--- config.mk ---
export PLATFORM = asap7
export DESIGN_NAME = lif_neuron
export DESIGN_NICKNAME = d
export VERILOG_FILES = /design/src/rtl/lif_neuron.sv
export SDC_FILE = /design/constraint.sdc
export NUM_CORES = 1
export LEC_CHECK = 0
export BUFFER_PORTS_ARGS = -buffer_cell BUFx2_ASAP7_75t_R
export CORE_ASPECT_RATIO = 1.75
export CORE_MARGIN = 1
export CORE_UTILIZATION = 66
export CORNER = BC
export CTS_CLUSTER_SIZE = 8
export DETAILED_ROUTE_END_ITERATION = 10
export PLACE_DENSITY = 0.9
export SLEW_MARGIN = 20
export SYNTH_ARGS = -nofsm -noshare
export SYNTH_HDL_FRONTEND = slang
export SYNTH_SLANG_ARGS = --single-unit
--- constraint.sdc ---
# times in ps, capacitances in fF
create_clock -name clk -period 590 [get_ports clk]
set_input_delay 118 -clock clk [delete_from_list [all_inputs] [get_ports clk]]
set_output_delay 118 -clock clk [all_outputs]
set_load 1 [all_outputs]
--- src/rtl/lif_neuron.sv ---
// rtl/lif_neuron.sv - leaky integrate-and-fire neuron with refractory hold-off
module lif_neuron #(
    parameter int DATA_W     = 8,
    parameter int V_W        = 16,
    parameter int THRESHOLD  = 200,
    parameter int LEAK_SHIFT = 3,
    parameter int V_RESET    = 0,
    parameter int REFRACTORY = 2
) (
    input  logic              clk,
    input  logic              reset,
    input  logic [DATA_W-1:0] input_current,
    output logic              spike
);

    localparam int RW = (REFRACTORY > 0) ? $clog2(REFRACTORY + 1) : 1;
    localparam logic [V_W-1:0] THR   = THRESHOLD[V_W-1:0];
    localparam logic [V_W-1:0] V_RST = V_RESET[V_W-1:0];
    localparam logic [RW-1:0]  REFR  = REFRACTORY[RW-1:0];

    logic [V_W-1:0] v_q, v_d;
    logic [RW-1:0]  refr_q, refr_d;
    logic           spike_q, spike_d;

    logic [V_W-1:0] leak;
    logic [V_W:0]   v_sum;
    logic [V_W-1:0] v_sat;

    // Leaked value never exceeds v, so only the added current can overflow V_W bits.
    assign leak  = v_q >> LEAK_SHIFT;
    assign v_sum = {1'b0, v_q} - {1'b0, leak}
                 + {{(V_W + 1 - DATA_W){1'b0}}, input_current};
    assign v_sat = v_sum[V_W] ? {V_W{1'b1}} : v_sum[V_W-1:0];

    always_comb begin
        v_d     = v_q;
        refr_d  = refr_q;
        spike_d = 1'b0;
        if (refr_q != '0) begin
            refr_d = refr_q - 1'b1;
            v_d    = V_RST;
        end else if (v_sat >= THR) begin
            spike_d = 1'b1;
            v_d     = V_RST;
            refr_d  = REFR;
        end else begin
            v_d = v_sat;
        end
    end

    always_ff @(posedge clk) begin
        if (!reset) begin
            v_q     <= '0;
            refr_q  <= '0;
            spike_q <= 1'b0;
        end else begin
            v_q     <= v_d;
            refr_q  <= refr_d;
            spike_q <= spike_d;
        end
    end

    assign spike = spike_q;

endmodule

==> results.toml, run 1 <==
[power]
vdd_drop_max_uv = 1609
power_density_nw_per_um2 = 5357
leakagePower_nw = 18.80

[layout]
nFillCells = 193
nets = 242
syn2layout_area_growth_pct = 9.332
layout-drive-gt1-share = 0.4009
final_util = 0.7474
diodes = 0

[floorplanning]
core_area_sq_um = 40.23
start_util = 0.6836
die_area_sq_um = 72.49
io-pin-count = 11
rows = 31
die_y_microns = 10.54
die_w_microns = 6.879

[critical_path]
critPathKind = "in -> reg"
cp-start-kind = "primary input"
crit_path_end = "v_q[0]"
rrSetupSlack_ps = 188
critical_path.cell_chain = "BUFx2, INVx1, FAx1, INVx1, FAx1, MAJx2, MAJx2, AOI211x1, OA31x2, OA22x2, XNOR2x2, AND5x2, AND4x2"
critPathRequiredTime_ps = 616
slowest_delay_ps = 76
cpMaxStageDelayCell = "FAx1"
end_kind = "flip-flop"
cp-startpoint = "input_current[1]"
arrival_ps = 471
r2r.worst_path.cells = 12
r2r_start = "v_q[4]"
timing.rr.end = "v_q[0]"
crit_fanout = 10

[sta]
fin_skew_ps = 2.894
setup_viol = 0
drv_slew = 0
finalCriticalPeriod_ps = 444.5
timing.fmax_mhz = 2249
finalSetupTns_ps = 0
rsz0062_at_grt = "no"
worst_slew_pin_slew_ps = 119.6
max_slew_margin = 0.6262
fin_crit_sh = 0.7535
finalHoldViolations = 0

[grt]
overflow = 0
grt_usage = 0.08480
grt_max_degree = 13
grt_pass1_vias = 1850
grt_first_pass_wirelength_microns = 797

[synth]
syn_inst = 206
async_flop_share = 0
ys_seq_elements = 19
synth.most_common_cell = "INVx1"
ys_top_cells_by_area = "DFFHQNx1 20%, XOR2x2 7.6%, FAx1 6.7%"
synth_commonest_cells = "25 x INVx1, 19 x DFFHQNx1, 13 x AND3x1, 13 x XOR2x2"
ys_types = 42
avgSynthCellArea_sq_um = 0.1335
synth_seq_area_share = 0.2015
ys_warn_count = 1
syn_area_sq_um = 27.50
ys.flop_type = "DFFHQNx1"
synth.top_cell.area_share = 0.2015
synth_largest_area_cell = "DFFHQNx1"

[route]
drt-total-wl_microns = 491
dr.pass1.iters = 4
ant_nets = 0
route.m3.wl_microns = 330
drt-m2-wl_microns = 126
m4WireLength_microns = 20
vias = 1847
via_per_inst = 6.504
routedWlPerCell_microns = 1.729
drc = 0
first_iter_violations = 46

[clock_tree]
clk_latency_ps = 34
cts_setup_buffers = 0
cts-root-buf = "BUFx2"
cts_sinks = 19
htree_num_levels = 1
cts_buffers = 3
cts_resized = 0
clkTransAtPathRegs_ps = 24
cts_hold_buffers = 0
clock_path_buffers = 2
cts_tree = "built"

[placement]
globalplace.congestion = 0.5320
port_buffers = 10
post-dp-hpwl_microns = 433.6

[flow_run]
max_cap_viol_count = 0

[outcome]
outcome = "completed"

[min_path]
hold_path.class = "reg -> reg"
[sequential cells by signal (all words and copies together) (netlist names)]
signal	count
refr_q	2
v_q	16
spike	1
[worst min path at each step]
stage	startpoint	to	slack [ps]	cells after the start
after global placement	refr_q[0]	refr_q[0]	40	1
after detailed placement	refr_q[0]	refr_q[0]	41	1
after CTS	refr_q[0]	refr_q[0]	42	1
after global routing	refr_q[0]	refr_q[0]	44	1
after floorplan	refr_q[0]	refr_q[0]	39	1
final	refr_q[0]	refr_q[0]	42	1
[logic make-up after synthesis]
kind of cell    after synthesis  share of synthesized area
xor+xnor                     29                     0.1718
simple gates                 61                     0.2211
buf+inv                      31                    0.06840
flops                        19                     0.2015
compound gates               47                     0.2259
other cells                   1                   0.001591
fa+ha+maj                    18                     0.1098
[power breakdown]
group	total, mW	switching [mW]	internal (mW)
sequential	0.0539	0.00415	0.0498
combinational	0.0740	0.0348	0.0392
clock	0.0331	0.0148	0.0183
total	0.161	0.0538	0.107
[layout by cell type, fill, tap and decap left out, types with 3 or more instances in the layout]
cell / n
OA211x2: 6
TIELOx1: 8
AND2x2: 11
OAI21x1: 3
XNOR2x1: 4
NOR2x1: 5
OA22x2: 3
MAJx2: 9
AO21x1: 11
AOI21x1: 3
BUFx2: 13
XOR2x2: 13
FAx1: 9
NAND2x1: 9
AND5x1: 3
OR2x2: 3
INVx1: 25
OA21x2: 6
XNOR2x2: 11
DFFHQNx1: 19
AND4x1: 3
OR3x1: 6
AND3x1: 13
[stage by stage]
step           cell area, sq um  cells  worst slack (ps)  hold slack, ps  total power [mW]
2_1_floorplan             27.80    213             150.7           39.17            0.1227
3_3_place_gp              29.61    280             113.2           40.28            0.1284
3_5_place_dp              29.61    280             109.9           40.89            0.1292
4_1_cts                   30.06    284             151.0           41.79            0.1610
5_1_grt                   30.06    284             140.5           43.98            0.1652
6_report                  30.06    284             145.5           41.77            0.1610
[worst max-delay path: cells and delay by family]
family	cells	cell delay, ps
compound gates	3	61
xor+xnor	1	21
fa+ha+maj	4	153
buf+inv	3	44
simple gates	2	68
[cell type report]
cell class                 count  area (sq um)  area share
multi-input combinational    155         20.03      0.6663
sequential                    19         5.540      0.1843
tap                           62         1.808     0.06014
inverter                      26         1.152     0.03831
timing repair buffer          10        0.7290     0.02425
clock buffer                   4        0.4520     0.01503
tie                            8        0.3499     0.01164
[layer usage]
layer	vias up	GRT usage	part of all wire
M1	721	-	-
M2	1026	0.1136	0.26
M3	83	0.2416	0.67
M4	17	0.01456	0.041
M5	0	0.02677	0.026
M6	0	0	0
M7	-	0	0
Power figures use the tool's default switching activity.
==> run 2: changes to the inputs <==
- CORE_UTILIZATION: 66 -> 55
- PLACE_DENSITY: 0.9 -> 0.81
- clock period: 590 -> 370 ps (I/O delays scaled with it)
==> results.toml, run 2 (synthesis gave the netlist of run 1 again) <==
[power]
vdd_drop_max_uv = 2526
seq_power_share = 0.307
internal-power_mw = 0.1805
clock_power_share = 0.199
p_switching_mw = 0.08879
power_density_nw_per_um2 = 8249
combPwrFrac = 0.494
netSwitchingFraction = 0.3297
leakagePower_nw = 20.92

[clock_tree]
cts_sinks = 19
clk_latency_ps = 34
cts_hold_buffers = 0
cts_tree = "built"
cts-root-buf = "BUFx2"
clock_path_buffers = 2
cts_buffers = 3
clkTransAtPathRegs_ps = 24
htree_num_levels = 1

[placement]
port_buffers = 10
placed_area_sq_um = 31.84
place_inst = 308
globalplace.congestion = 0.5627
pre_cts_ws_ps = -37.89
post-dp-hpwl_microns = 449.8

[critical_path]
end_kind = "flip-flop"
critPathKind = "in -> reg"
arrival_ps = 386
rrSetupSlack_ps = 11
critPathRequiredTime_ps = 394
crit_fanout = 9
cp-start-kind = "primary input"

[grt]
overflow = 0
grt_usage = 0.07986
grt_pass1_vias = 1945
grt_max_degree = 12
grt_first_pass_wirelength_microns = 848

[layout]
multi_input_area_sq_um = 20.03
largest-register = "v_q"
nFillCells = 244
layout_common_cells = "26 x BUFx3, 23 x INVx1, 19 x DFFHQNx1"
diodes = 0
fin_cells = 316
nets = 268
final_common_cell = "BUFx3"
fin_area_sq_um = 32.64
syn2layout_area_growth_pct = 18.72
layout-drive-gt1-share = 0.4718
largest_reg_flops = 16
regArea_sq_um = 5.540
final_util = 0.6720

[sta]
holdWs_ps = 42.32
timing.fmax_mhz = 2760
rsz0062_at_grt = "no"
fin_crit_sh = 0.9791
worst_slew_pin_slew_ps = 83.44
setup_ws_ps = 7.735
fin_skew_ps = 2.459
max_slew_margin = 0.7392
setup_viol = 0
finalHoldViolations = 0
drv_slew = 0
finalCriticalPeriod_ps = 362.3

[floorplanning]
die_area_sq_um = 83.40
core_area_sq_um = 48.58
io-pin-count = 11
die_y_microns = 11.35
start_util = 0.5660
die_w_microns = 7.345
rows = 34

[route]
dr.pass1.iters = 2
routedWlPerCell_microns = 1.627
drt-total-wl_microns = 514
drc = 0
via_per_inst = 6.101
ant_nets = 0
vias = 1928
first_iter_violations = 31

[outcome]
outcome = "completed"

[flow_run]
max_cap_viol_count = 0

[min_path]
hold_path.class = "reg -> reg"
## run 2: layout make-up
type                    count  area share
clock buffers               4     0.01385
inverters                  26     0.03930
multi-input cells         155      0.6137
flip-flops and latches     19      0.1697
well taps                  68     0.06074
tie cells                   8     0.01072
repair buffers             36     0.09201
## run 2: worst max-delay path, stage by stage
cell and delay [ps]:
BUFx2 17, INVx8 6, FAx1 56, INVx1 17
FAx1 22, MAJx2 25, MAJx2 25, AO32x1 24
XOR2x2 26, OA21x2 16, AOI221x1 15, AND5x2 32
BUFx3 19, OAI21x1 8
## run 2: power by group through the flow
stage	clock network, mW	logic [mW]	registers (mW)
CTS	0.0533	0.132	0.0826
finish	0.0535	0.133	0.0826
global route	0.0545	0.138	0.0828
global placement	0	0.130	0.0855
floorplan	0	0.111	0.0852
detailed placement	0	0.131	0.0855
## run 2: stage by stage
stage               total power, mW  setup TNS, ps
detailed placement           0.2169         -331.2
floorplan                    0.1958         -13.63
CTS                          0.2682              0
global placement             0.2158         -312.4
finish                       0.2693              0
global route                 0.2751              0
## run 2: path summary, 6_finish.rpt
kind / startpoint / to / cells after the start
worst min-delay path: refr_q[0] / refr_q[0] / 1
worst max register to register: v_q[5] / refr_q[1] / 12
worst max-delay path: input_current[1] / refr_q[1] / 14
worst min register to register: refr_q[0] / refr_q[0] / 1
## run 2: routing by layer
metal  vias to the layer above  global-route usage  part of all wire  wire, microns
M1                         775                   -                 -              -
M7                           -                   0                 0              0
M4                           9            0.009346             0.033             17
M3                          55              0.2267              0.68            348
M5                           0             0.01108            0.0097              5
M2                        1089              0.1220              0.28            142
M6                           0                   0                 0              0
## run 2: what timing repair did
item | CTS | global route
setup buffers | 2 | 2
gates resized for setup | 0 | 0
setup endpoints to repair | 1 | 2
endpoints found under the hold margin | 0 | 0
pin swaps | 1 | 1
==> run 3: changes to the inputs <==
- GPL_TIMING_DRIVEN: unset -> 0
==> results.toml, run 3 (synthesis gave the netlist of run 1 again) <==
[layout]
final_common_cell = "INVx1"
final_util = 0.6570
syn2layout_area_growth_pct = 16.07
nets = 256
largest-register = "v_q"
layout_common_cells = "23 x INVx1, 19 x DFFHQNx1, 13 x XOR2x2, 13 x AND3x1, 13 x BUFx2"
fin_area_sq_um = 31.92
largest_reg_flops = 16
layout-drive-gt1-share = 0.4407
nFillCells = 261
fin_cells = 304
diodes = 0

[floorplanning]
start_util = 0.5660
core_area_sq_um = 48.58
die_w_microns = 7.345
die_area_sq_um = 83.40
io-pin-count = 11
die_y_microns = 11.35
rows = 34

[sta]
fin_skew_ps = 2.414
finalHoldViolations = 0
timing.fmax_mhz = 2759
holdWs_ps = 42.20
worst_slew_pin_slew_ps = 85.98
max_slew_margin = 0.7313
fin_crit_sh = 0.9794
setup_viol = 0
drv_slew = 0
finalCriticalPeriod_ps = 362.4

[route]
dr.pass1.iters = 4
first_iter_violations = 55
vias = 1839
drc = 0
ant_nets = 0
routedWlPerCell_microns = 1.635
drt-total-wl_microns = 497
m4WireLength_microns = 25
route.m3.wl_microns = 321
via_per_inst = 6.049
drt-m2-wl_microns = 143

[clock_tree]
cts-root-buf = "BUFx2"
clk_latency_ps = 34
cts_sinks = 19
clkTransAtPathRegs_ps = 25
htree_num_levels = 1
clock_path_buffers = 2
cts_tree = "built"
cts_buffers = 3

[placement]
placed_area_sq_um = 30.65
port_buffers = 10
post-dp-hpwl_microns = 405.6
place_inst = 291
globalplace.congestion = 0.5410

[power]
leakagePower_nw = 20.27
power_mw = 0.2656
vdd_drop_max_uv = 3044
power_density_nw_per_um2 = 8323

[grt]
grt_first_pass_wirelength_microns = 786
overflow = 0
grt_max_degree = 12
grt_pass1_vias = 1880
grt_usage = 0.07403

[flow_run]
max_cap_viol_count = 0

[critical_path]
cp-start-kind = "primary input"
critPathRequiredTime_ps = 396
critPathKind = "in -> reg"
arrival_ps = 389
crit_fanout = 5
end_kind = "flip-flop"

[min_path]
hold_path.class = "reg -> reg"

[outcome]
outcome = "completed"
[run 3: changes by cell type in the layout (fill, tap and decap cells not counted)]
cell	change
BUFx4f	+2
AND5x1	+1
BUFx6f	+1
BUFx12f	+1
BUFx3	-17
[run 3: worst paths after layout]
kind	from	end	slack (ps)	cells after the start
min	refr_q[0]	refr_q[0]	42	1
max	input_current[4]	v_q[0]	8	11
max reg2reg	v_q[8]	v_q[0]	9	10
min reg2reg	refr_q[0]	refr_q[0]	42	1
[run 3: final cells by class]
cell class / instances / area, sq um / share of cell area
clock buffers: 4 / 0.4520 / 0.01416
well taps: 68 / 1.983 / 0.06213
flip-flops and latches: 19 / 5.540 / 0.1736
inverters: 26 / 1.283 / 0.04020
repair buffers: 18 / 1.429 / 0.04477
plain buffers: 5 / 0.7290 / 0.02284
multi-input cells: 156 / 20.15 / 0.6313
tie cells: 8 / 0.3499 / 0.01096
[run 3: per-stage QoR]
step           TNS [ps]  setup WS (ps)
5_1_grt         -0.3930        -0.3930
3_5_place_dp     -515.2         -59.56
3_3_place_gp     -498.4         -58.00
4_1_cts               0          2.011
6_report              0          7.608
2_1_floorplan    -13.63         -7.436
[run 3: repair_timing]
item                                    in CTS  in global routing
pin swaps                                    3                  5
endpoints found under the setup margin      10                  8
setup buffers                                4                  4
gates cloned                                 0                  1
hold buffers                                 0                  0
gates resized for setup                      0                  0
[run 3: layer usage]
metal  share of wire  track usage
M5             0.014      0.01763
M7                 0            0
M4             0.050     0.008307
M3              0.65       0.2046
M2              0.29       0.1136
M6                 0            0
[run 3: power by group]
| group | internal [mW] | switching, mW | total, mW |
|---|---|---|---|
| clock network | 0.0293 | 0.0248 | 0.0540 |
| logic | 0.0670 | 0.0619 | 0.129 |
| registers | 0.0794 | 0.00325 | 0.0826 |
[run 3: critical path: stages]
cell and delay [ps]:
BUFx2 11, INVx1 9, FAx1 69, OA211x2 41, AO21x1 20, OA221x2 30, AO211x2 24, XNOR2x2 22
AND4x1 25, AND5x2 34, AND4x2 26
